This design was run with modified .lib files in place of the original ASAP7 PDK's. Gate delays, capacitances and power were changed (see the excerpt below), so these are not the results of the original ASAP7. The PDK's .lef, .gds and wire RC files are unchanged.

File: config.mk
export PLATFORM = asap7
export DESIGN_NAME = pipe_ctrl_unit
export DESIGN_NICKNAME = d
export VERILOG_FILES = /design/src/rtl/pipe_ctrl_unit.sv
export SDC_FILE = /design/constraint.sdc
export NUM_CORES = 1
export LEC_CHECK = 0
export BUFFER_PORTS_ARGS = -buffer_cell BUFx2_ASAP7_75t_R
export CORE_AREA = 2 2 8.6 8.8
export CORNER = WC
export CTS_CLUSTER_SIZE = 40
export DETAILED_ROUTE_END_ITERATION = 16
export DIE_AREA = 0 0 10.6 10.8
export REMOVE_ABC_BUFFERS = 1
export SLEW_MARGIN = 30
export SYNTH_ARGS = -nofsm -noshare
export SYNTH_HDL_FRONTEND = slang
export SYNTH_SLANG_ARGS = --single-unit
export WC_NLDM_LIB_FILES = /design/modified/asap7sc7p5t_AO_RVT_SS_nldm_211120.lib /design/modified/asap7sc7p5t_INVBUF_RVT_SS_nldm_220122.lib /design/modified/asap7sc7p5t_OA_RVT_SS_nldm_211120.lib /design/modified/asap7sc7p5t_SIMPLE_RVT_SS_nldm_211120.lib /design/modified/asap7sc7p5t_SEQ_RVT_SS_nldm_220123.lib
File: constraint.sdc
# times in ps, capacitances in fF
create_clock -name clk -period 260 [get_ports clk]
set_input_delay 13 -clock clk [delete_from_list [all_inputs] [get_ports clk]]
set_output_delay 13 -clock clk [all_outputs]
set_load 5 [all_outputs]
File: src/rtl/pipe_ctrl_unit.sv
// ID-stage control: opcode decode, load-use stall and branch flush sequencing.
// Optional perf counters (stall_cnt/flush_cnt) enabled by CTRL_PERF_CNT_EN.
module pipe_ctrl_unit #(
  parameter int OP_W         = 6,
  parameter int RA_W         = 5,
  parameter int LU_STALL_CYC = 1,
  parameter int BR_FLUSH_CYC = 1,
  parameter int CNT_W        = 16
) (
  input  logic            clk,
  input  logic            rst,
  input  logic [OP_W-1:0] op,
  input  logic [RA_W-1:0] ifid_rs,
  input  logic [RA_W-1:0] ifid_rt,
  input  logic            br_taken,
  input  logic            stall_in,
  output logic            pc_write,
  output logic            ifid_write,
  output logic            if_flush,
  output logic            idex_reg_dst,
  output logic            idex_alu_src,
  output logic            idex_mem_to_reg,
  output logic            idex_reg_write,
  output logic            idex_mem_read,
  output logic            idex_mem_write,
  output logic            idex_branch,
  output logic            idex_jump,
  output logic [1:0]      idex_alu_op,
  output logic [RA_W-1:0] idex_rt,
  output logic            idex_illegal
`ifdef CTRL_PERF_CNT_EN
  ,
  output logic [CNT_W-1:0] stall_cnt,
  output logic [CNT_W-1:0] flush_cnt
`endif
);

  typedef struct packed {
    logic       reg_dst;
    logic       alu_src;
    logic       mem_to_reg;
    logic       reg_write;
    logic       mem_read;
    logic       mem_write;
    logic       branch;
    logic       jump;
    logic [1:0] alu_op;
    logic       illegal;
  } ctrl_t;

  typedef enum logic [1:0] {
    RUN,
    STALL,
    FLUSH
  } state_t;

  localparam logic [OP_W-1:0] OP_R    = OP_W'(6'b000000);
  localparam logic [OP_W-1:0] OP_LW   = OP_W'(6'b100011);
  localparam logic [OP_W-1:0] OP_SW   = OP_W'(6'b101011);
  localparam logic [OP_W-1:0] OP_BEQ  = OP_W'(6'b000100);
  localparam logic [OP_W-1:0] OP_ADDI = OP_W'(6'b001000);
  localparam logic [OP_W-1:0] OP_J    = OP_W'(6'b000010);

  localparam logic [1:0] LU_INIT = 2'(LU_STALL_CYC - 1);
  localparam logic [1:0] BR_INIT = 2'(BR_FLUSH_CYC - 1);

  state_t     state;
  logic [1:0] cnt;
  ctrl_t      dec;
  ctrl_t      idex;
  logic       uses_rt;
  logic       hazard;
  logic       redirect;

  always_comb begin
    dec = '0;
    case (op)
      OP_R:    begin
        dec.reg_dst   = 1'b1;
        dec.reg_write = 1'b1;
        dec.alu_op    = 2'b10;
      end
      OP_LW:   begin
        dec.alu_src    = 1'b1;
        dec.mem_to_reg = 1'b1;
        dec.reg_write  = 1'b1;
        dec.mem_read   = 1'b1;
      end
      OP_SW:   begin
        dec.alu_src   = 1'b1;
        dec.mem_write = 1'b1;
      end
      OP_BEQ:  begin
        dec.branch = 1'b1;
        dec.alu_op = 2'b01;
      end
      OP_ADDI: begin
        dec.alu_src   = 1'b1;
        dec.reg_write = 1'b1;
      end
      OP_J:    dec.jump = 1'b1;
      default: dec.illegal = 1'b1;
    endcase
  end

  // Only R, sw and beq actually read rt as a source operand
  assign uses_rt  = (op == OP_R) || (op == OP_SW) || (op == OP_BEQ);
  assign hazard   = idex.mem_read && (idex_rt != '0) &&
                    ((idex_rt == ifid_rs) ||
                     ((idex_rt == ifid_rt) && uses_rt));
  assign redirect = ((op == OP_BEQ) && br_taken) || (op == OP_J);

  always_comb begin
    pc_write   = 1'b0;
    ifid_write = 1'b0;
    if_flush   = 1'b0;
    if (rst || stall_in) begin
      pc_write = 1'b0;
    end else if (state == STALL) begin
      pc_write = 1'b0;
    end else if (state == FLUSH) begin
      pc_write   = 1'b1;
      ifid_write = 1'b1;
      if_flush   = 1'b1;
    end else if (hazard) begin
      pc_write = 1'b0;
    end else begin
      pc_write   = 1'b1;
      ifid_write = 1'b1;
      if_flush   = redirect;
    end
  end

  always_ff @(posedge clk) begin
    if (rst) begin
      state   <= RUN;
      cnt     <= '0;
      idex    <= '0;
      idex_rt <= '0;
    end else if (!stall_in) begin
      idex_rt <= ifid_rt;
      case (state)
        RUN: begin
          if (hazard) begin
            idex <= '0;
            if (LU_STALL_CYC > 1) begin
              state <= STALL;
              cnt   <= LU_INIT;
            end
          end else begin
            idex <= dec;
            if (redirect && (BR_FLUSH_CYC > 1)) begin
              state <= FLUSH;
              cnt   <= BR_INIT;
            end
          end
        end
        default: begin
          idex <= '0;
          cnt  <= cnt - 2'd1;
          if (cnt == 2'd1) state <= RUN;
        end
      endcase
    end
  end

  assign idex_reg_dst    = idex.reg_dst;
  assign idex_alu_src    = idex.alu_src;
  assign idex_mem_to_reg = idex.mem_to_reg;
  assign idex_reg_write  = idex.reg_write;
  assign idex_mem_read   = idex.mem_read;
  assign idex_mem_write  = idex.mem_write;
  assign idex_branch     = idex.branch;
  assign idex_jump       = idex.jump;
  assign idex_alu_op     = idex.alu_op;
  assign idex_illegal    = idex.illegal;

`ifdef CTRL_PERF_CNT_EN
  logic stall_ev;

  assign stall_ev = !rst && !stall_in &&
                    ((state == STALL) || ((state == RUN) && hazard));

  always_ff @(posedge clk) begin
    if (rst) begin
      stall_cnt <= '0;
      flush_cnt <= '0;
    end else begin
      if (stall_ev && (stall_cnt != '1)) stall_cnt <= stall_cnt + 1'b1;
      if (if_flush && (flush_cnt != '1)) flush_cnt <= flush_cnt + 1'b1;
    end
  end
`endif

endmodule

File: asap7_excerpts/config.mk
# Excerpt of asap7/config.mk
# A value set with ?= is a default, which the design's own settings replace.
export DONT_USE_CELLS          = *x1p*_ASAP7* *xp*_ASAP7*
export DONT_USE_CELLS          += SDF* ICG*
export PLACE_DENSITY ?= 0.60
export MIN_ROUTING_LAYER       ?= M2
export MIN_CLK_ROUTING_LAYER   ?= M4
export MAX_ROUTING_LAYER       ?= M7
File: asap7_excerpts/tech.lef
# Excerpt of asap7/lef/asap7_tech_1x_201209.lef
LAYER M2
  TYPE ROUTING ;
  DIRECTION HORIZONTAL ;
  WIDTH 0.018 ;
  PITCH 0.045 0.036 ;
END M2
LAYER M3
  TYPE ROUTING ;
  DIRECTION VERTICAL ;
  PITCH 0.036 ;
  WIDTH 0.018 ;
END M3
LAYER M4
  TYPE ROUTING ;
  DIRECTION HORIZONTAL ;
  PITCH 0.048 ;
  WIDTH 0.024 ;
END M4
LAYER M5
  TYPE ROUTING ;
  DIRECTION VERTICAL ;
  PITCH 0.048 ;
  WIDTH 0.024 ;
END M5
LAYER M6
  TYPE ROUTING ;
  DIRECTION HORIZONTAL ;
  PITCH 0.064 ;
  WIDTH 0.032 ;
END M6
LAYER M7
  TYPE ROUTING ;
  DIRECTION VERTICAL ;
  PITCH 0.064 ;
  WIDTH 0.032 ;
  TYPE ROUTING ;
  DIRECTION VERTICAL ;
END M7
# Excerpt of asap7/lef/asap7sc7p5t_28_R_1x_220121a.lef
SITE asap7sc7p5t
  CLASS CORE ;
  SIZE 0.054 BY 0.270 ;
END asap7sc7p5t
File: asap7_excerpts/setRC.tcl
# Excerpt of asap7/setRC.tcl
# kohm/um and fF/um, for estimates until the routed wires are extracted.
set_layer_rc -layer M2 -resistance 4.62311E-02 -capacitance 1.84542E-01
set_layer_rc -layer M3 -resistance 3.63251E-02 -capacitance 1.53955E-01
set_layer_rc -layer M4 -resistance 2.03083E-02 -capacitance 1.89434E-01
set_layer_rc -layer M5 -resistance 1.93005E-02 -capacitance 1.71593E-01
set_layer_rc -layer M6 -resistance 1.18619E-02 -capacitance 1.76146E-01
set_layer_rc -layer M7 -resistance 1.25311E-02 -capacitance 1.47030E-01
set_wire_rc -signal -resistance 3.23151E-02 -capacitance 1.73323E-01
set_wire_rc -clock -resistance 5.13971E-02 -capacitance 1.44549E-01
File: asap7_excerpts/modified/cells.lib
/* Modified .lib (not the original ASAP7 values) */
/* Excerpt of the modified library that the flow read. Cells: for some kinds of gate, the type with
   the most instances after synthesis of the first run. Some cells of the worst setup path after
   synthesis of the first run are included. Delay tables are given for some arcs of that path, cut
   to the rows and columns near its slews and loads. Of an arc's conditions, only those that set its
   delay on the path are kept. The other tables are samples, cut to their first index points. Units
   and nominal conditions, the same in each file, are given once. Everything else is left out. */
/* /design/modified/asap7sc7p5t_AO_RVT_SS_nldm_211120.lib (modified) */
library (asap7sc7p5t_AO_RVT_SS_nldm_211120) {
  delay_model : table_lookup;
  capacitive_load_unit (1,ff);
  leakage_power_unit : "1pW";
  time_unit : "1ps";
  voltage_unit : "1V";
  nom_voltage : 0.63;
  lu_table_template (delay_template_7x7_x1) {
    variable_1 : input_net_transition;
    variable_2 : total_output_net_capacitance;
  }
  power_lut_template (power_template_7x7_x1) {
    variable_1 : input_transition_time;
    variable_2 : total_output_net_capacitance;
  }
  cell (AO33x2_ASAP7_75t_R) {
    area : 0.1458;
    leakage_power () {
      value : 4402.05;
    }
    pin (Y) {
      direction : output;
      function : "(A1 * A2 * A3) + (B1 * B2 * B3)";
      timing () {
        related_pin : "A1";
        timing_sense : positive_unate;
        timing_type : combinational;
        cell_rise (delay_template_7x7_x1) {
          index_1 ("5, 10, 20");
          index_2 ("1.44, 2.88");
          values ( \
            "26.076, 30.4246", \
            "26.9675, 31.3545", \
            "28.658, 33.0016" \
          );
        }
      }
      internal_power () {
        related_pin : "B3";
        when : "(!A1 * !A2 * !A3 * B1 * B2)";
        rise_power (power_template_7x7_x1) {
          index_1 ("5, 10");
          index_2 ("1.44, 2.88");
          values ( \
            "0.144227, 0.148534", \
            "0.143594, 0.147204" \
          );
        }
      }
    }
    pin (A1) {
      direction : input;
      capacitance : 0.46173;
    }
    pin (A2) {
      direction : input;
      capacitance : 0.399025;
    }
    pin (A3) {
      direction : input;
      capacitance : 0.433063;
    }
    pin (B1) {
      direction : input;
      capacitance : 0.495051;
    }
    pin (B2) {
      direction : input;
      capacitance : 0.436718;
    }
    pin (B3) {
      direction : input;
      capacitance : 0.457664;
    }
  }
}
/* /design/modified/asap7sc7p5t_INVBUF_RVT_SS_nldm_220122.lib (modified) */
library (asap7sc7p5t_INVBUF_RVT_SS_nldm_211120) {
  lu_table_template (delay_template_7x7_x1) {
    variable_1 : input_net_transition;
    variable_2 : total_output_net_capacitance;
  }
  cell (BUFx2_ASAP7_75t_R) {
    area : 0.0729;
    leakage_power () {
      value : 4507.3;
    }
    pin (Y) {
      direction : output;
      function : "A";
      timing () {
        related_pin : "A";
        timing_sense : positive_unate;
        timing_type : combinational;
        cell_fall (delay_template_7x7_x1) {
          index_1 ("10, 20, 40");
          index_2 ("1.44, 2.88, 5.76");
          values ( \
            "25.2343, 29.218, 36.0213", \
            "28.3442, 32.342, 39.1362", \
            "34.3907, 38.3951, 45.1623" \
          );
        }
      }
    }
    pin (A) {
      direction : input;
      capacitance : 0.501435;
    }
  }
  cell (INVx1_ASAP7_75t_R) {
    area : 0.04374;
    leakage_power () {
      value : 1576.96;
    }
    pin (Y) {
      direction : output;
      function : "!A";
      timing () {
        related_pin : "A";
        timing_sense : negative_unate;
        timing_type : combinational;
        cell_rise (delay_template_7x7_x1) {
          index_1 ("5, 10");
          index_2 ("0.72, 1.44, 2.88");
          values ( \
            "5.2661, 7.75035, 12.6557", \
            "6.20392, 8.7053, 13.6163" \
          );
        }
      }
    }
    pin (A) {
      direction : input;
      capacitance : 0.723457;
    }
  }
}
/* /design/modified/asap7sc7p5t_OA_RVT_SS_nldm_211120.lib (modified) */
library (asap7sc7p5t_OA_RVT_SS_nldm_211120) {
  lu_table_template (delay_template_7x7_x1) {
    variable_1 : input_net_transition;
    variable_2 : total_output_net_capacitance;
  }
  cell (OA211x2_ASAP7_75t_R) {
    area : 0.11664;
    leakage_power () {
      value : 3748.68;
    }
    pin (Y) {
      direction : output;
      function : "(A1 * B * C) + (A2 * B * C)";
      timing () {
        related_pin : "A1";
        timing_sense : positive_unate;
        timing_type : combinational;
        cell_rise (delay_template_7x7_x1) {
          index_1 ("5, 10");
          index_2 ("1.44, 2.88");
          values ( \
            "38.2122, 44.802", \
            "39.6136, 46.1872" \
          );
        }
      }
    }
    pin (A1) {
      direction : input;
      capacitance : 0.556597;
    }
    pin (A2) {
      direction : input;
      capacitance : 0.592126;
    }
    pin (B) {
      direction : input;
      capacitance : 0.448879;
    }
    pin (C) {
      direction : input;
      capacitance : 0.461442;
    }
  }
}
/* /design/modified/asap7sc7p5t_SIMPLE_RVT_SS_nldm_211120.lib (modified) */
library (asap7sc7p5t_SIMPLE_RVT_SS_nldm_211120) {
  lu_table_template (delay_template_7x7_x1) {
    variable_1 : input_net_transition;
    variable_2 : total_output_net_capacitance;
  }
  power_lut_template (power_template_7x7_x1) {
    variable_1 : input_transition_time;
    variable_2 : total_output_net_capacitance;
  }
  cell (AND3x1_ASAP7_75t_R) {
    area : 0.08748;
    pin (Y) {
      direction : output;
      function : "(A * B * C)";
      timing () {
        related_pin : "B";
        timing_sense : positive_unate;
        timing_type : combinational;
        cell_fall (delay_template_7x7_x1) {
          index_1 ("20, 40, 80");
          index_2 ("2.88, 5.76, 11.52");
          values ( \
            "20.5442, 28.1624, 43.2488", \
            "23.9752, 31.6119, 46.7035", \
            "28.6779, 36.3972, 51.5189" \
          );
        }
      }
    }
    pin (A) {
      direction : input;
      capacitance : 0.757162;
    }
    pin (B) {
      direction : input;
      capacitance : 0.705364;
    }
    pin (C) {
      direction : input;
      capacitance : 0.704273;
    }
  }
  cell (AND4x2_ASAP7_75t_R) {
    area : 0.11664;
    leakage_power () {
      value : 4648.77;
    }
    pin (Y) {
      direction : output;
      function : "(A * B * C * D)";
    }
    pin (A) {
      direction : input;
      capacitance : 0.761647;
    }
    pin (B) {
      direction : input;
      capacitance : 0.704;
    }
    pin (C) {
      direction : input;
      capacitance : 0.698992;
    }
    pin (D) {
      direction : input;
      capacitance : 0.723381;
    }
  }
  cell (MAJx2_ASAP7_75t_R) {
    area : 0.13122;
    leakage_power () {
      value : 4601.01;
    }
    pin (Y) {
      direction : output;
      function : "(A * B) + (A * C) + (B * C)";
      timing () {
        related_pin : "A";
        timing_sense : positive_unate;
        timing_type : combinational;
        cell_rise (delay_template_7x7_x1) {
          index_1 ("5, 10, 20");
          index_2 ("1.44, 2.88");
          values ( \
            "23.4654, 27.8236", \
            "24.5942, 28.9403", \
            "26.96, 31.2966" \
          );
        }
      }
    }
    pin (A) {
      direction : input;
      capacitance : 0.700409;
    }
    pin (B) {
      direction : input;
      capacitance : 1.31825;
    }
    pin (C) {
      direction : input;
      capacitance : 1.1121;
    }
  }
  cell (NAND3x1_ASAP7_75t_R) {
    area : 0.16038;
    leakage_power () {
      value : 1441.6;
    }
    pin (Y) {
      direction : output;
      function : "(!A) + (!B) + (!C)";
      timing () {
        related_pin : "A";
        timing_sense : negative_unate;
        timing_type : combinational;
        cell_rise (delay_template_7x7_x1) {
          index_1 ("5, 10, 20");
          index_2 ("0.72, 1.44");
          values ( \
            "14.6737, 19.9045", \
            "16.1822, 21.3237", \
            "19.7318, 24.7664" \
          );
        }
      }
    }
    pin (A) {
      direction : input;
      capacitance : 1.57894;
    }
    pin (B) {
      direction : input;
      capacitance : 1.53415;
    }
    pin (C) {
      direction : input;
      capacitance : 1.46626;
    }
  }
  cell (NOR2x1_ASAP7_75t_R) {
    area : 0.08748;
    leakage_power () {
      value : 3503.05;
    }
    pin (Y) {
      direction : output;
      function : "(!A * !B)";
      timing () {
        related_pin : "A";
        timing_sense : negative_unate;
        timing_type : combinational;
        cell_rise (delay_template_7x7_x1) {
          index_1 ("5, 10, 20");
          index_2 ("0.72, 1.44");
          values ( \
            "13.8053, 18.4089", \
            "15.421, 20.0588", \
            "18.2182, 22.8906" \
          );
        }
      }
    }
    pin (A) {
      direction : input;
      capacitance : 1.04363;
    }
    pin (B) {
      direction : input;
      capacitance : 1.06078;
    }
  }
  cell (OR2x2_ASAP7_75t_R) {
    area : 0.08748;
    leakage_power () {
      value : 3562.23;
    }
    pin (Y) {
      direction : output;
      function : "(A) + (B)";
    }
    pin (A) {
      direction : input;
      capacitance : 0.581832;
    }
    pin (B) {
      direction : input;
      capacitance : 0.59879;
    }
  }
  cell (OR3x1_ASAP7_75t_R) {
    area : 0.08748;
    pin (Y) {
      direction : output;
      function : "(A) + (B) + (C)";
      timing () {
        related_pin : "C";
        timing_sense : positive_unate;
        timing_type : combinational;
        cell_fall (delay_template_7x7_x1) {
          index_1 ("5, 10");
          index_2 ("0.72, 1.44");
          values ( \
            "25.4488, 28.7081", \
            "26.1271, 29.3895" \
          );
        }
      }
    }
    pin (A) {
      direction : input;
      capacitance : 0.67549;
    }
    pin (B) {
      direction : input;
      capacitance : 0.628411;
    }
    pin (C) {
      direction : input;
      capacitance : 0.629052;
    }
  }
  cell (XNOR2x2_ASAP7_75t_R) {
    area : 0.16038;
    leakage_power () {
      value : 4854.34;
    }
    pin (Y) {
      direction : output;
      function : "(A * B) + (!A * !B)";
      timing () {
        related_pin : "B";
        timing_sense : negative_unate;
        timing_type : combinational;
        when : "!A";
        cell_fall (delay_template_7x7_x1) {
          index_1 ("20, 40, 80, 160");
          index_2 ("1.44, 2.88");
          values ( \
            "35.2494, 38.7762", \
            "38.6602, 42.1927", \
            "43.5286, 47.0407", \
            "50.893, 54.4072" \
          );
        }
      }
      internal_power () {
        related_pin : "B";
        when : "!A";
        rise_power (power_template_7x7_x1) {
          index_1 ("5, 10, 20");
          index_2 ("1.44, 2.88");
          values ( \
            "0.345383, 0.350311", \
            "0.342223, 0.347047", \
            "0.339105, 0.343957" \
          );
        }
      }
    }
    pin (A) {
      direction : input;
      capacitance : 1.25405;
    }
    pin (B) {
      direction : input;
      capacitance : 1.19372;
    }
  }
}
/* /design/modified/asap7sc7p5t_SEQ_RVT_SS_nldm_220123.lib (modified) */
library (asap7sc7p5t_SEQ_RVT_SS_nldm_220123) {
  lu_table_template (delay_template_7x7) {
    variable_1 : input_net_transition;
    variable_2 : total_output_net_capacitance;
  }
  power_lut_template (passive_power_template_7x1) {
    variable_1 : input_transition_time;
  }
  cell (DFFHQNx1_ASAP7_75t_R) {
    area : 0.2916;
    leakage_power () {
      value : 4124.19;
    }
    pin (QN) {
      direction : output;
      function : "IQN";
      timing () {
        related_pin : "CLK";
        timing_sense : non_unate;
        timing_type : rising_edge;
        cell_rise (delay_template_7x7) {
          index_1 ("5, 10");
          index_2 ("2.88, 5.76");
          values ( \
            "89.9373, 111.26", \
            "91.763, 113.082" \
          );
        }
      }
    }
    pin (CLK) {
      direction : input;
      capacitance : 0.424306;
      internal_power () {
        when : "(!D * !QN)";
        fall_power (passive_power_template_7x1) {
          index_1 ("5, 10");
          values ( \
            "0.419711, 0.417755" \
          );
        }
      }
    }
    pin (D) {
      direction : input;
      capacitance : 0.49849;
    }
    ff (IQN,IQNN) {
      clocked_on : "CLK";
      next_state : "!D";
    }
  }
}
The following results are with the modified .lib, not the original.
---- After elaboration in Yosys (flattened, before gate mapping) ----
Cells that the tools add are included.
storage, ports and cells
  flip-flop bits (word level) ............. 16
  bits of input ports ..................... 20
  output and inout bits ................... 19
  word-level logic and storage cells ...... 46
cells by class
  muxes and demuxes ....................... 14
  reductions and logical operators ........ 14
  equal/unequal tests ..................... 7
operator list
  kind                                                 number
  equality test 6 bit, second input constant           2
  2-to-1 mux 1 bit                                     12
  2-to-1 mux 11 bit                                    1
  equality test 5 bit                                  2
  equality test 6 x 2 -> 1 bit, second input constant  1
  equality test 6 x 3 -> 1 bit, second input constant  1
  equality test 6 x 4 -> 1 bit, second input constant  1
  zero test 6 bit                                      1
  OR reduction 3 bit                                   2
  OR reduction 6 bit                                   1
  logical OR 1 bit                                     5
  nonzero test 5 bit                                   1
  logical AND 1 bit                                    4
  one-hot mux 2 bit (2 select lines)                   1

---- Longest topological paths before layout ----
Gate-level depths: netlist of the first run.
  depth after elaboration ................. 8
  mapped depth ............................ 6
  mapped depth without buffers ............ 4

---- Least setup slack after synthesis of the first run ----
OpenSTA, ideal clock, no wires.
  path kind ............................... register -> output
  start ................................... register idex_rt[0]
  end ..................................... output pc_write
  path buffers ............................ 1
  setup slack ............................. -46.5 ps
  data required time ...................... 247.0 ps
  data arrival time ....................... 293.5 ps
  stages on the path, launching flop included .. 6
  path through ............................ DFFHQNx1 -> XNOR2x2 -> OR3x1 -> OR5x2 -> AND3x1 -> BUFx2
on the way
  cells in the longest elaborated chain, start to end .. 6
  elaborated cells between the ends (all ways) .. 9
  classes of those cells .................. 2 x eq/ne; 2 x mux; 5 x reduce/logical
ends and longest elaborated chain
  element                          line  source
  from (decl)                      29    output logic [RA_W-1:0] idex_rt,
  from (signal assigned)           141   idex_rt <= ifid_rt;
  equality test 5 bit              110   ((idex_rt == ifid_rt) && uses_rt));
  logical AND 1 bit                110
  logical OR 1 bit                 109   ((idex_rt == ifid_rs) ||
  logical AND 1 bit *              108   assign hazard = idex.mem_read && (idex_rt != '0) &&
  2-to-1 mux 1 bit * (2 in a row)  n/a
  to (decl)                        17    output logic pc_write,
Every way passes the cells marked *; elsewhere a longest branch is shown, timed or not.

---- Final worst setup path of the first run ----
  start ................................... register idex_rt[2]
  end ..................................... output pc_write
on the way
  cells in the longest elaborated chain, start to end .. 6
  elaborated cells between the ends (all ways) .. 9
  classes of those cells .................. 2 x eq/ne; 2 x mux; 5 x reduce/logical
ends and longest elaborated chain
  element              line  source
  equality test 5 bit  110
  logical AND 1 bit    110
  logical OR 1 bit     109
  logical AND 1 bit *  108
  2-to-1 mux 1 bit *   125   end else if (hazard) begin
  2-to-1 mux 1 bit *   117   if (rst || stall_in) begin
Marks and branches as above.

---- Cells and area after synthesis of the first run, for the excerpt's cell types ----
cells by type
  library cell      number  area of all instances (um^2)
  INVx1             19      0.831
  DFFHQNx1          13      3.791
  XNOR2x2           10      1.604
  AO33x2            8       1.166
  BUFx2             8       0.583
  NOR2x1            7       0.612
  OR2x2             7       0.612
  OA211x2           5       0.583
  OR3x1             3       0.262
  AND4x2            2       0.233
  NAND3x1           1       0.160
  MAJx2             1       0.131
  AND3x1            1       0.087
  other types (11)  17      1.910
  total             102     12.568

---- Cell delays on the worst setup path before layout of the first run ----
OpenSTA, ideal clock, no wires.
launch
  path kind ............................... register -> output
  launch clock arrival .................... 0.0 ps
arcs
  library cell  timing arc  edge in and out  slew at the input (ps)  output load (fF)  cell delay (ps)
  DFFHQNx1      CLK to QN   rise to rise     0.0                     3.88              95.5
  XNOR2x2       B to Y      rise to fall     72.8                    0.63              40.7
  OR3x1         C to Y      fall to fall     9.8                     0.58              25.5
  OR5x2         E to Y      fall to fall     10.3                    4.84              61.7
  AND3x1        B to Y      fall to fall     30.6                    5.50              29.3
  BUFx2         A to Y      fall to fall     31.8                    5.00              40.9
end of the path
  data arrival time ....................... 293.5 ps
  data required time ...................... 247.0 ps
  setup slack ............................. -46.5 ps

The following results are with the modified .lib, not the original.
==> flow_summary.html, run 1 <==
<table>
<tr><th>Metric</th><th>Value</th></tr>
<tr><th colspan="2">Synthesis</th></tr>
<tr><td>Number of synthesis warnings</td><td>1</td></tr>
<tr><td>Mapped Cells</td><td>a little over 100</td></tr>
<tr><td>Top FF cell, synth</td><td>DFFHQNx1_ASAP7_75t_R</td></tr>
<tr><td>Number of flip-flops and latches in the synthesized netlist</td><td>13</td></tr>
<tr><td>Post-synthesis async set-or-reset flop share</td><td>0%</td></tr>
<tr><td>Most area-hungry cell type in the Yosys netlist</td><td>DFFHQNx1_ASAP7_75t_R</td></tr>
<tr><td>Leading post-synthesis cells by instance count</td><td>INVx1_ASAP7_75t_R (19), DFFHQNx1_ASAP7_75t_R (13), XNOR2x2_ASAP7_75t_R (10), AO33x2_ASAP7_75t_R (8), BUFx2_ASAP7_75t_R (8)</td></tr>
<tr><td>Most frequent cell after synthesis</td><td>INVx1_ASAP7_75t_R</td></tr>
<tr><td>Share of Yosys cell area claimed by the top area cell type</td><td>between 30 and 40%</td></tr>
<tr><td>Count of unique library cells instantiated by Yosys</td><td>24</td></tr>
<tr><td>Average cell area after synthesis</td><td>0.123 µm²</td></tr>
<tr><td>Fraction of the yosys area taken by sequential cells</td><td>a little under a third</td></tr>
<tr><td>Post-Synthesis Cell Area</td><td>between 10 and 15 µm²</td></tr>
<tr><td>Leading post-synthesis cells by cell area</td><td>DFFHQNx1_ASAP7_75t_R (30%), XNOR2x2_ASAP7_75t_R (13%), AO33x2_ASAP7_75t_R (9.3%)</td></tr>
<tr><th colspan="2">Routing</th></tr>
<tr><td>Total routed wirelength</td><td>356 µm</td></tr>
<tr><td>Violation count after the first detailed-routing iteration</td><td>19</td></tr>
<tr><td>Final antenna-violating net count</td><td>0</td></tr>
<tr><td>DRC Markers</td><td>0</td></tr>
<tr><td>Final routed wire length divided by cell count</td><td>1.71 µm</td></tr>
<tr><td>Number of vias per cell</td><td>5.57</td></tr>
<tr><td>Via count</td><td>~1200</td></tr>
<tr><td>DRT Pass-1 Iters</td><td>2</td></tr>
<tr><th colspan="2">Run status</th></tr>
<tr><td>Violated checks</td><td>negative setup slack</td></tr>
<tr><td>Status</td><td>complete, but fails checks</td></tr>
<tr><th colspan="2">STA</th></tr>
<tr><td>Tmin final</td><td>337 ps</td></tr>
<tr><td>Largest clock skew in the final design</td><td>3.68 ps</td></tr>
<tr><td>Min setup slack post-route</td><td>-77.2 ps</td></tr>
<tr><td>Max-slew violations</td><td>0</td></tr>
<tr><td>Slew at the pin closest to its max-slew limit</td><td>82.6 ps</td></tr>
<tr><td>Hold_ws</td><td>18.6 ps</td></tr>
<tr><td>RSZ-0062 raised after global routing</td><td>true</td></tr>
<tr><td>Tcrit/Tclk final</td><td>130%</td></tr>
<tr><td>Setup tns final</td><td>-642 ps</td></tr>
<tr><td>Setup-violating endpoint count in the final report</td><td>11</td></tr>
<tr><td>Peak clock frequency supported by timing</td><td>between 2000 and 3000 MHz</td></tr>
<tr><td>Hold violation count in the final report</td><td>0</td></tr>
<tr><td>Worst relative slew slack</td><td>74.2%</td></tr>
<tr><th colspan="2">Clock tree</th></tr>
<tr><td>CTS H-tree depth</td><td>1</td></tr>
<tr><td>CTS Root Buffer Type</td><td>BUFx2_ASAP7_75t_R</td></tr>
<tr><td>CTS clk-pin slew, worst paths</td><td>31 ps</td></tr>
<tr><td>CTS tree</td><td>built</td></tr>
<tr><td>Number of buffers created by CTS</td><td>3</td></tr>
<tr><td>Maximum buffer depth of the clock tree</td><td>2</td></tr>
<tr><td>Clock latency reported for the late side of the worst-skew pair</td><td>between 50 and 60 ps</td></tr>
<tr><td>Clock Sinks</td><td>13</td></tr>
<tr><th colspan="2">Cells and area</th></tr>
<tr><td>Final design utilization</td><td>between 40% and 50%</td></tr>
<tr><td>Final nets</td><td>about 180</td></tr>
<tr><td>Antenna fix cells</td><td>0</td></tr>
<tr><td>Share of post-route cells with drive strength above 1</td><td>69.4%</td></tr>
<tr><td>Layout-stage area growth over the synthesis result</td><td>48.6%</td></tr>
<tr><td>Largest reg by FF count</td><td>idex_rt</td></tr>
<tr><td>Flip-flop count of the largest register, all copies and words added</td><td>5</td></tr>
<tr><td>Fill cells</td><td>between 200 and 250</td></tr>
<tr><th colspan="2">GRT</th></tr>
<tr><td>Number of global-route vias before repair</td><td>around 1100</td></tr>
<tr><td>Tot GR Track Use</td><td>3.79%</td></tr>
<tr><td>Global-route wire length before repair</td><td>555 µm</td></tr>
<tr><td>Global-route congestion overflow total</td><td>0</td></tr>
<tr><td>Pin count of the biggest net entering global routing</td><td>15</td></tr>
<tr><th colspan="2">Floorplanning</th></tr>
<tr><td>Effective utilization at floorplan</td><td>29.7%</td></tr>
<tr><td>Die Area</td><td>114 µm²</td></tr>
<tr><td>Floorplan die height</td><td>between 10 and 15 µm</td></tr>
<tr><td>Placeable core region</td><td>42.3 µm²</td></tr>
<tr><td>Cell Rows</td><td>24</td></tr>
<tr><td>Die boundary width</td><td>10.6 µm</td></tr>
<tr><td>Ports</td><td>39</td></tr>
<tr><th colspan="2">Placed design</th></tr>
<tr><td>Count of input and output buffers</td><td>38</td></tr>
<tr><td>Worst slack at placement</td><td>-35.5 ps</td></tr>
<tr><td>Routability cong.</td><td>0.532</td></tr>
<tr><td>DPL Wire Length</td><td>293 µm</td></tr>
<tr><th colspan="2">Setup path</th></tr>
<tr><td>Critical Path Slowest Stage Cell</td><td>DFFHQNx1_ASAP7_75t_R</td></tr>
<tr><td>CP startpoint kind</td><td>register</td></tr>
<tr><td>Worst EP arrival</td><td>about 320 ps</td></tr>
<tr><td>Crit path cell chain</td><td>XNOR2x2 -&gt; OR3x1 -&gt; OR4x2 -&gt; AND3x2 -&gt; BUFx6f</td></tr>
<tr><td>Required time worst endpoint</td><td>247 ps</td></tr>
<tr><td>Crit path kind</td><td>reg -&gt; out</td></tr>
<tr><td>Maximum cell stage delay along the critical path</td><td>107 ps</td></tr>
<tr><td>Crit. End Element</td><td>output pin</td></tr>
<tr><td>Largest fanout on the critical path</td><td>8</td></tr>
<tr><td>Internal reg-to-reg setup slack</td><td>-71 ps</td></tr>
<tr><th colspan="2">Worst hold path</th></tr>
<tr><td>Hold Crit Class</td><td>in -&gt; reg</td></tr>
<tr><th colspan="2">Pwr</th></tr>
<tr><td>Max rail drop VDD</td><td>approximately 1.3 mV</td></tr>
<tr><td>P per Cell Area</td><td>roughly 6100 mW/mm²</td></tr>
<tr><td>Static Leakage</td><td>slightly below 500 nW</td></tr>
<tr><th colspan="2">Job</th></tr>
<tr><td>Max cap viols</td><td>0</td></tr>
</table>
layout by cell type, fill, tap and decap left out, drive strengths merged:
cell type | Yosys | layout
DFFHQN | 13 | 13
INV | 19 | 19
NOR2 | 7 | 7
OA211 | 5 | 5
BUF | 8 | 66
OR5 | 3 | 3
XNOR2 | 10 | 10
OR4 | 2 | 2
OA31 | 1 | 1
OR3 | 3 | 3
NAND3 | 1 | 1
NAND2 | 1 | 1
MAJ | 1 | 1
AO21 | 2 | 2
AO33 | 8 | 8
OR2 | 7 | 7
OA21 | 3 | 3
AND3 | 1 | 1
OA22 | 1 | 1
AND2 | 2 | 2
AND4 | 4 | 4
timing repair:
item                                    4_1_cts  5_1_grt
hold buffers                                  1        1
endpoints found under the setup margin       11       14
pin swaps                                     3        1
gates resized for setup                      10        4
setup buffers                                 3        2
hold endpoints to repair                      2        1
power breakdown:
group,total (W),leakage (nW),internal (W),switching [W]
combinational,0.0000399,428,0.0000216,0.0000179
clock,0.0000265,9.01,0.0000120,0.0000145
sequential,0.0000467,45.6,0.0000450,0.00000166
cell type report:
cell class                 instances  area, µm²  share of cell area (%)
clock buffer                       4      0.292                    1.56
inverter                          19      0.831                    4.45
multi-input combinational         62       7.39                    39.6
sequential                        13       3.79                    20.3
tap                               48       1.40                    7.49
timing repair buffer              62       4.97                    26.6
logic make-up (layout without fill, tap and decap cells):
family / after synthesis / after routing / share of synthesized area (%)
buffers and inverters: 27 / 85 / 11.3
AND/OR/NAND/NOR: 31 / 31 / 24.1
AO/OA/AOI/OAI: 20 / 20 / 20.6
flip-flops: 13 / 13 / 30.2
XOR/XNOR: 10 / 10 / 12.8
adder cells (fa/ha/maj): 1 / 1 / 1.04
final timing paths:
kind | startpoint | end | cells after the start
hold / removal | stall_in | idex_alu_src | 3
hold reg to reg | idex_mem_write | idex_mem_write | 2
setup reg to reg | idex_rt[2] | idex_alu_op[0] | 6
setup / recovery | idex_rt[2] | pc_write | 5
worst max-delay path: cells and delay by family (launching register included):
family,cells,cell delay (ps)
simple gates,3,97
buf+inv,1,24
xor+xnor,1,42
flops,1,107
stage by stage:
stage          instance area [µm²]   power, W  cells
2_1_floorplan                 12.0  0.0000702     94
6_report                      18.7   0.000113    208
3_3_place_gp                  17.6  0.0000859    198
4_1_cts                       18.4   0.000113    206
3_5_place_dp                  17.6  0.0000860    198
5_1_grt                       18.7   0.000117    208
per-layer routing:
| layer | vias up | routed length [µm] | global-route usage [%] |
|---|---|---|---|
| M1 | 472 | - | - |
| M2 | 601 | 134 | 7.45 |
| M3 | 69 | 155 | 7.22 |
| M4 | 16 | 56 | 3.04 |
| M5 | 0 | 10 | 0.816 |
| M6 | 0 | 0 | 0 |
| M7 | - | 0 | 0 |
Note: power is estimated with default switching activity, not from simulation.
==> run 2, diff against run 1 <==
- CORE_AREA: 2 2 8.6 8.8 -> 2 2 8.3 9.1
- DIE_AREA: 0 0 10.6 10.8 -> 0 0 10.3 11.1
- GPL_ROUTABILITY_DRIVEN: default -> 0
The following results are with the modified .lib, not the original.
==> run 2 against run 1 <==
The flow still finishes with violations (negative setup slack). Combinational power fell by 2%. Largest power group unchanged. Worst setup slack better by 1.0 ps. Flip-flop and latch count stayed put.
==> flow_summary.html, run 2 (same netlist as run 1, synthesis figures left out) <==
<table>
<tr><th>Metric</th><th>Value</th></tr>
<tr><th colspan="2">Clock tree</th></tr>
<tr><td>Clock Sinks</td><td>13</td></tr>
<tr><td>Clock latency reported for the late side of the worst-skew pair</td><td>51 ps</td></tr>
<tr><td>CTS H-tree depth</td><td>1</td></tr>
<tr><td>CTS clk-pin slew, worst paths</td><td>31 ps</td></tr>
<tr><td>Maximum buffer depth of the clock tree</td><td>2</td></tr>
<tr><td>CTS tree</td><td>built</td></tr>
<tr><td>Number of buffers created by CTS</td><td>3</td></tr>
<tr><td>CTS Root Buffer Type</td><td>BUFx2_ASAP7_75t_R</td></tr>
<tr><th colspan="2">GRT</th></tr>
<tr><td>Global-route congestion overflow total</td><td>0</td></tr>
<tr><td>Number of global-route vias before repair</td><td>1081</td></tr>
<tr><td>Global-route wire length before repair</td><td>540 µm</td></tr>
<tr><td>Pin count of the biggest net entering global routing</td><td>17</td></tr>
<tr><td>Tot GR Track Use</td><td>3.70%</td></tr>
<tr><th colspan="2">Run status</th></tr>
<tr><td>Status</td><td>complete, but fails checks</td></tr>
<tr><td>Violated checks</td><td>negative setup slack</td></tr>
<tr><th colspan="2">Worst hold path</th></tr>
<tr><td>Worst hold path stage count</td><td>4</td></tr>
<tr><td>Min-delay src</td><td>rst</td></tr>
<tr><td>Hold Crit Class</td><td>in -&gt; reg</td></tr>
<tr><td>End point of the worst hold path</td><td>idex_alu_op[1]</td></tr>
<tr><th colspan="2">Setup path</th></tr>
<tr><td>Number of buffer and inverter stages on the critical path</td><td>2</td></tr>
<tr><td>Internal reg-to-reg setup slack</td><td>-61 ps</td></tr>
<tr><td>Largest fanout on the critical path</td><td>4</td></tr>
<tr><td>Crit path cell chain</td><td>BUFx3 -&gt; AND4x1 -&gt; AO21x1 -&gt; OR5x2 -&gt; AND3x2 -&gt; BUFx6f</td></tr>
<tr><td>Required time worst endpoint</td><td>247 ps</td></tr>
<tr><td>Destination of the worst register-to-register timing path</td><td>idex_alu_op[0]</td></tr>
<tr><td>Critical Path Slowest Stage Cell</td><td>DFFHQNx1_ASAP7_75t_R</td></tr>
<tr><td>Crit path kind</td><td>reg -&gt; out</td></tr>
<tr><td>Maximum cell stage delay along the critical path</td><td>~110 ps</td></tr>
<tr><td>Crit. End Element</td><td>output pin</td></tr>
<tr><td>Path depth of the worst reg2reg path</td><td>7</td></tr>
<tr><td>Worst EP arrival</td><td>~320 ps</td></tr>
<tr><td>Startpoint of the lowest-slack register-to-register path</td><td>idex_rt[2]</td></tr>
<tr><td>CP delay by family, top</td><td>flip-flops</td></tr>
<tr><td>CP startpoint kind</td><td>register</td></tr>
<tr><th colspan="2">STA</th></tr>
<tr><td>Tcrit/Tclk final</td><td>129%</td></tr>
<tr><td>Hold_ws</td><td>4.04 ps</td></tr>
<tr><td>Slew at the pin closest to its max-slew limit</td><td>84.8 ps</td></tr>
<tr><td>Max-slew violations</td><td>0</td></tr>
<tr><td>Min setup slack post-route</td><td>-76.2 ps</td></tr>
<tr><td>Worst relative slew slack</td><td>around 74%</td></tr>
<tr><td>Hold violation count in the final report</td><td>0</td></tr>
<tr><td>Tmin final</td><td>336 ps</td></tr>
<tr><td>RSZ-0062 raised after global routing</td><td>true</td></tr>
<tr><td>Peak clock frequency supported by timing</td><td>2970 MHz</td></tr>
<tr><td>Largest clock skew in the final design</td><td>3.67 ps</td></tr>
<tr><td>Setup-violating endpoint count in the final report</td><td>11</td></tr>
<tr><th colspan="2">Floorplanning</th></tr>
<tr><td>Floorplan die height</td><td>11.1 µm</td></tr>
<tr><td>Placeable core region</td><td>between 40 and 50 µm²</td></tr>
<tr><td>Ports</td><td>39</td></tr>
<tr><td>Die boundary width</td><td>10.3 µm</td></tr>
<tr><td>Cell Rows</td><td>25</td></tr>
<tr><td>Die Area</td><td>114 µm²</td></tr>
<tr><td>Effective utilization at floorplan</td><td>30.0%</td></tr>
<tr><th colspan="2">Pwr</th></tr>
<tr><td>Combinational share of power</td><td>34.8%</td></tr>
<tr><td>Switching Fraction</td><td>between 30% and 40%</td></tr>
<tr><td>Clock Power Share</td><td>23.6%</td></tr>
<tr><td>Max rail drop VDD</td><td>approximately 1.0 mV</td></tr>
<tr><td>Net switching component of the power</td><td>0.0000338 W</td></tr>
<tr><td>P per Cell Area</td><td>6050 mW/mm²</td></tr>
<tr><td>Internal Pwr Total</td><td>around 0.000078 W</td></tr>
<tr><td>Static Leakage</td><td>482 nW</td></tr>
<tr><td>Sequential share of power</td><td>a little over two fifths</td></tr>
<tr><th colspan="2">Cells and area</th></tr>
<tr><td>Flip-flop count of the largest register, all copies and words added</td><td>5</td></tr>
<tr><td>Most frequent standard cell in the layout excluding fill and tap cells</td><td>BUFx2_ASAP7_75t_R</td></tr>
<tr><td>Fill cells</td><td>232</td></tr>
<tr><td>Count of non-filler cells in the finished layout</td><td>206</td></tr>
<tr><td>Antenna fix cells</td><td>0</td></tr>
<tr><td>Layout-stage area growth over the synthesis result</td><td>47.6%</td></tr>
<tr><td>Commonest cells after routing, fill and taps aside</td><td>BUFx2_ASAP7_75t_R (48), INVx1_ASAP7_75t_R (19), DFFHQNx1_ASAP7_75t_R (13)</td></tr>
<tr><td>Sequential cell area</td><td>3.79 µm²</td></tr>
<tr><td>Final nets</td><td>177</td></tr>
<tr><td>Share of post-route cells with drive strength above 1</td><td>68.6%</td></tr>
<tr><td>Area of combinational cells with multiple inputs</td><td>7.39 µm²</td></tr>
<tr><td>Largest reg by FF count</td><td>idex_rt</td></tr>
<tr><th colspan="2">Placed design</th></tr>
<tr><td>Worst slack at placement</td><td>-33.7 ps</td></tr>
<tr><td>DP Cell Count</td><td>198</td></tr>
<tr><td>Count of input and output buffers</td><td>38</td></tr>
<tr><td>DPL Wire Length</td><td>294 µm</td></tr>
<tr><th colspan="2">Routing</th></tr>
<tr><td>Via count</td><td>1149</td></tr>
<tr><td>DRC Markers</td><td>0</td></tr>
<tr><td>Violation count after the first detailed-routing iteration</td><td>16</td></tr>
<tr><td>Final routed wire length divided by cell count</td><td>roughly 1.7 µm</td></tr>
<tr><td>Number of vias per cell</td><td>5.58</td></tr>
<tr><td>Total routed wirelength</td><td>357 µm</td></tr>
<tr><td>DRT Pass-1 Iters</td><td>3</td></tr>
<tr><td>Final antenna-violating net count</td><td>0</td></tr>
<tr><th colspan="2">Job</th></tr>
<tr><td>Max cap viols</td><td>0</td></tr>
</table>
run 2: timing repair:
item / 4_1_cts / 5_1_grt
endpoints found under the setup margin: 11 / 14
pin swaps: 5 / 0
hold buffers: 0 / 0
hold endpoints to repair: 0 / 0
gates resized for setup: 10 / 7
setup buffers: 2 / 2
run 2: worst register-to-register path, stage delays in order (launching register included):
cell                  delay (ps)
DFFHQNx1_ASAP7_75t_R         107
BUFx3_ASAP7_75t_R             37
AND4x1_ASAP7_75t_R            14
AO21x1_ASAP7_75t_R            21
OR5x2_ASAP7_75t_R             50
BUFx2_ASAP7_75t_R             30
BUFx6f_ASAP7_75t_R            24
AO33x2_ASAP7_75t_R            36
run 2: per-layer routing:
metal | track usage [%] | share of wire, % | vias to the layer above | wire length, µm
M1 | - | - | 464 | -
M2 | 6.94 | 38 | 593 | 135
M3 | 7.58 | 47 | 74 | 169
M4 | 2.11 | 10 | 18 | 37
M5 | 1.34 | 4.2 | 0 | 15
M6 | 0 | 0 | 0 | 0
M7 | 0 | 0 | - | 0
run 2: stage by stage:
step	TNS [ps]	power [W]	util, %	area [µm²]
floorplan	-111	0.0000702	-	12.0
global placement	-190	0.0000858	41.9	17.6
detailed placement	-214	0.0000860	41.9	17.6
CTS	-565	0.000112	43.6	18.3
global route	-756	0.000115	44.2	18.5
finish	-694	0.000112	44.2	18.5
run 2: worst max path at each step:
stage,from,to,slack [ps],cells after the start
2_1_floorplan,idex_rt[0],ifid_write,-17,4
3_3_place_gp,idex_rt[2],ifid_write,-32,5
3_5_place_dp,idex_rt[3],if_flush,-34,5
4_1_cts,idex_rt[2],ifid_write,-75,6
5_1_grt,idex_rt[3],pc_write,-84,5
6_report,idex_rt[2],ifid_write,-76,6
run 2: final cells by class:
type	instances	share of cell area, %
clock buffer	4	1.57
inverter	19	4.48
tap	50	7.86
sequential	13	20.4
multi-input combinational	62	39.9
timing repair buffer	58	25.8
run 2: power by group through the flow:
stage	Combinational, W	Sequential, W	Clock (W)
final	0.0000391	0.0000467	0.0000265
after global routing	0.0000406	0.0000468	0.0000280
after CTS	0.0000387	0.0000467	0.0000265
after detailed placement	0.0000377	0.0000482	0
after global placement	0.0000376	0.0000482	0
after floorplan	0.0000216	0.0000486	0
==> run 3, diff against run 2 <==
- REMOVE_ABC_BUFFERS: 1 -> default
The following results are with the modified .lib, not the original.
==> run 3 against run 2 <==
The run still ends with negative setup slack unresolved. Flip-flop and latch count unchanged. Worst hold slack improved by 13 ps. Critical path depth is the same. Clock power hardly changed. Worst setup slack lost 13 ps. Total power is 1.1% higher. Clock-buffer cell count did not move. First-iteration DRC count up 130%. Fmax down 3.7%. Cell area grew 2.0%. Non-clock buffer count rose by 6.
==> flow_summary.html, run 3 (same netlist as run 1, synthesis figures left out) <==
<table>
<tr><th>Metric</th><th>Value</th></tr>
<tr><th colspan="2">Setup path</th></tr>
<tr><td>Required time worst endpoint</td><td>between 200 and 250 ps</td></tr>
<tr><td>Number of buffer and inverter stages on the critical path</td><td>2</td></tr>
<tr><td>CP delay by family, top</td><td>flip-flops</td></tr>
<tr><td>Largest fanout on the critical path</td><td>6</td></tr>
<tr><td>Crit path cell chain</td><td>BUFx3 -&gt; AND4x1 -&gt; AO21x1 -&gt; OR5x2 -&gt; AND3x4 -&gt; BUFx6f</td></tr>
<tr><td>Crit. End Element</td><td>output pin</td></tr>
<tr><td>Critical Path Slowest Stage Cell</td><td>DFFHQNx1_ASAP7_75t_R</td></tr>
<tr><td>CP startpoint kind</td><td>register</td></tr>
<tr><td>Crit path kind</td><td>reg -&gt; out</td></tr>
<tr><td>Maximum cell stage delay along the critical path</td><td>108 ps</td></tr>
<tr><td>Worst EP arrival</td><td>336 ps</td></tr>
<tr><th colspan="2">GRT</th></tr>
<tr><td>Number of global-route vias before repair</td><td>1119</td></tr>
<tr><td>Global-route wire length before repair</td><td>548 µm</td></tr>
<tr><td>Global-route congestion overflow total</td><td>0</td></tr>
<tr><td>Tot GR Track Use</td><td>3.67%</td></tr>
<tr><td>Pin count of the biggest net entering global routing</td><td>15</td></tr>
<tr><th colspan="2">Clock tree</th></tr>
<tr><td>Clock Sinks</td><td>13</td></tr>
<tr><td>CTS tree</td><td>built</td></tr>
<tr><td>CTS H-tree depth</td><td>1</td></tr>
<tr><td>CTS Root Buffer Type</td><td>BUFx2_ASAP7_75t_R</td></tr>
<tr><td>CTS clk-pin slew, worst paths</td><td>31 ps</td></tr>
<tr><td>Number of buffers created by CTS</td><td>3</td></tr>
<tr><td>Clock latency reported for the late side of the worst-skew pair</td><td>51 ps</td></tr>
<tr><td>Maximum buffer depth of the clock tree</td><td>2</td></tr>
<tr><th colspan="2">Pwr</th></tr>
<tr><td>Max rail drop VDD</td><td>1.22 mV</td></tr>
<tr><td>Static Leakage</td><td>around 490 nW</td></tr>
<tr><td>P per Cell Area</td><td>6000 mW/mm²</td></tr>
<tr><th colspan="2">Routing</th></tr>
<tr><td>M4 Wirelength</td><td>51 µm</td></tr>
<tr><td>Via count</td><td>about 1200</td></tr>
<tr><td>DRT Pass-1 Iters</td><td>4</td></tr>
<tr><td>Violation count after the first detailed-routing iteration</td><td>36</td></tr>
<tr><td>DRC Markers</td><td>0</td></tr>
<tr><td>Routed M2 length</td><td>129 µm</td></tr>
<tr><td>Total routed wirelength</td><td>348 µm</td></tr>
<tr><td>Final routed wire length divided by cell count</td><td>between 1.5 and 2 µm</td></tr>
<tr><td>WL M3</td><td>between 150 and 200 µm</td></tr>
<tr><td>Final antenna-violating net count</td><td>0</td></tr>
<tr><td>Number of vias per cell</td><td>roughly 5.5</td></tr>
<tr><th colspan="2">Cells and area</th></tr>
<tr><td>Area of combinational cells with multiple inputs</td><td>7.49 µm²</td></tr>
<tr><td>Antenna fix cells</td><td>0</td></tr>
<tr><td>Flip-flop count of the largest register, all copies and words added</td><td>5</td></tr>
<tr><td>Sequential cell area</td><td>3.79 µm²</td></tr>
<tr><td>Share of post-route cells with drive strength above 1</td><td>69.8%</td></tr>
<tr><td>Most frequent standard cell in the layout excluding fill and tap cells</td><td>BUFx2_ASAP7_75t_R</td></tr>
<tr><td>Count of non-filler cells in the finished layout</td><td>212</td></tr>
<tr><td>Layout-stage area growth over the synthesis result</td><td>50.6%</td></tr>
<tr><td>Commonest cells after routing, fill and taps aside</td><td>BUFx2_ASAP7_75t_R (57), INVx1_ASAP7_75t_R (19), DFFHQNx1_ASAP7_75t_R (13)</td></tr>
<tr><td>Final nets</td><td>183</td></tr>
<tr><td>Final design utilization</td><td>45.1%</td></tr>
<tr><td>Fill cells</td><td>252</td></tr>
<tr><td>Largest reg by FF count</td><td>idex_rt</td></tr>
<tr><th colspan="2">STA</th></tr>
<tr><td>Setup-violating endpoint count in the final report</td><td>12</td></tr>
<tr><td>Peak clock frequency supported by timing</td><td>2860 MHz</td></tr>
<tr><td>Worst relative slew slack</td><td>71.6%</td></tr>
<tr><td>Hold violation count in the final report</td><td>0</td></tr>
<tr><td>Min setup slack post-route</td><td>-89.2 ps</td></tr>
<tr><td>RSZ-0062 raised after global routing</td><td>true</td></tr>
<tr><td>Largest clock skew in the final design</td><td>3.38 ps</td></tr>
<tr><td>Max-slew violations</td><td>0</td></tr>
<tr><td>Tcrit/Tclk final</td><td>134%</td></tr>
<tr><td>Slew at the pin closest to its max-slew limit</td><td>90.9 ps</td></tr>
<tr><td>Tmin final</td><td>349 ps</td></tr>
<tr><th colspan="2">Floorplanning</th></tr>
<tr><td>Effective utilization at floorplan</td><td>roughly 30%</td></tr>
<tr><td>Cell Rows</td><td>25</td></tr>
<tr><td>Floorplan die height</td><td>11.1 µm</td></tr>
<tr><td>Die boundary width</td><td>10.3 µm</td></tr>
<tr><td>Ports</td><td>39</td></tr>
<tr><td>Die Area</td><td>114 µm²</td></tr>
<tr><td>Placeable core region</td><td>41.9 µm²</td></tr>
<tr><th colspan="2">Run status</th></tr>
<tr><td>Status</td><td>complete, but fails checks</td></tr>
<tr><td>Violated checks</td><td>negative setup slack</td></tr>
<tr><th colspan="2">Job</th></tr>
<tr><td>Max cap viols</td><td>0</td></tr>
<tr><th colspan="2">Placed design</th></tr>
<tr><td>Count of input and output buffers</td><td>38</td></tr>
<tr><td>DP Cell Count</td><td>203</td></tr>
<tr><td>DPL Wire Length</td><td>301 µm</td></tr>
<tr><th colspan="2">Worst hold path</th></tr>
<tr><td>Hold Crit Class</td><td>in -&gt; reg</td></tr>
<tr><th colspan="2">Synthesis</th></tr>
<tr><td>Synthesized netlist net count</td><td>122</td></tr>
</table>
-- run 3: cell types whose count changed in the layout (fill, tap and decap cells not counted) --
| cell | previous run | this run |
|---|---|---|
| BUFx6f_ASAP7_75t_R | 6 | 4 |
| BUFx2_ASAP7_75t_R | 48 | 57 |
| AND3x2_ASAP7_75t_R | 1 | 0 |
| BUFx3_ASAP7_75t_R | 8 | 7 |
| AND3x4_ASAP7_75t_R | 0 | 1 |
-- run 3: final cells by class --
class	count	area share [%]
Inverter	19	4.39
Multi-Input combinational cell	62	39.6
Timing Repair Buffer	64	26.7
Clock buffer	4	1.54
Tap cell	50	7.70
Sequential cell	13	20.0
-- run 3: timing repair --
item,in CTS,in global routing
endpoints found under the setup margin,12,12
hold buffers,0,1
gates resized for setup,10,2
setup buffers,3,1
gates cloned,0,0
pin swaps,1,1
endpoints found under the hold margin,0,1
-- run 3: metrics by stage --
| step | area, µm² | setup WS (ps) | power, W | hold WS (ps) | TNS [ps] |
|---|---|---|---|---|---|
| 2_1_floorplan | 12.9 | -26.0 | 0.0000734 | 31.2 | -77.0 |
| 3_3_place_gp | 18.0 | -38.7 | 0.0000866 | 63.1 | -291 |
| 3_5_place_dp | 18.0 | -42.6 | 0.0000868 | 63.1 | -327 |
| 4_1_cts | 18.7 | -91.5 | 0.000114 | 1.45 | -617 |
| 5_1_grt | 18.9 | -98.3 | 0.000118 | 14.2 | -685 |
| 6_report | 18.9 | -89.2 | 0.000113 | 16.6 | -623 |
-- run 3: worst paths after layout --
check,to,slack [ps],cells past startpoint,start
setup / recovery,pc_write,-89,6,idex_rt[2]
hold / removal,idex_mem_write,17,4,stall_in
setup reg to reg,idex_alu_src,-72,7,idex_rt[2]
hold reg to reg,idex_mem_write,83,2,idex_mem_write
-- run 3: worst min-delay path, cell delays in order --
cell and delay (ps):
BUFx2_ASAP7_75t_R 25, INVx1_ASAP7_75t_R 15, AND4x2_ASAP7_75t_R 15, AO33x2_ASAP7_75t_R 22
-- run 3: power breakdown --
group	switching, W	internal, W
logic	0.0000183	0.0000219
clock network	0.0000145	0.0000120
registers	0.00000136	0.0000450
-- run 3: metal layers --
layer,vias to the layer above,GRT usage (%),share of wire [%]
M2,599,7.13,37
M1,476,-,-
M7,-,0,0
M6,0,0,0
M4,15,2.87,15
M3,84,6.80,43
M5,0,1.23,4.3
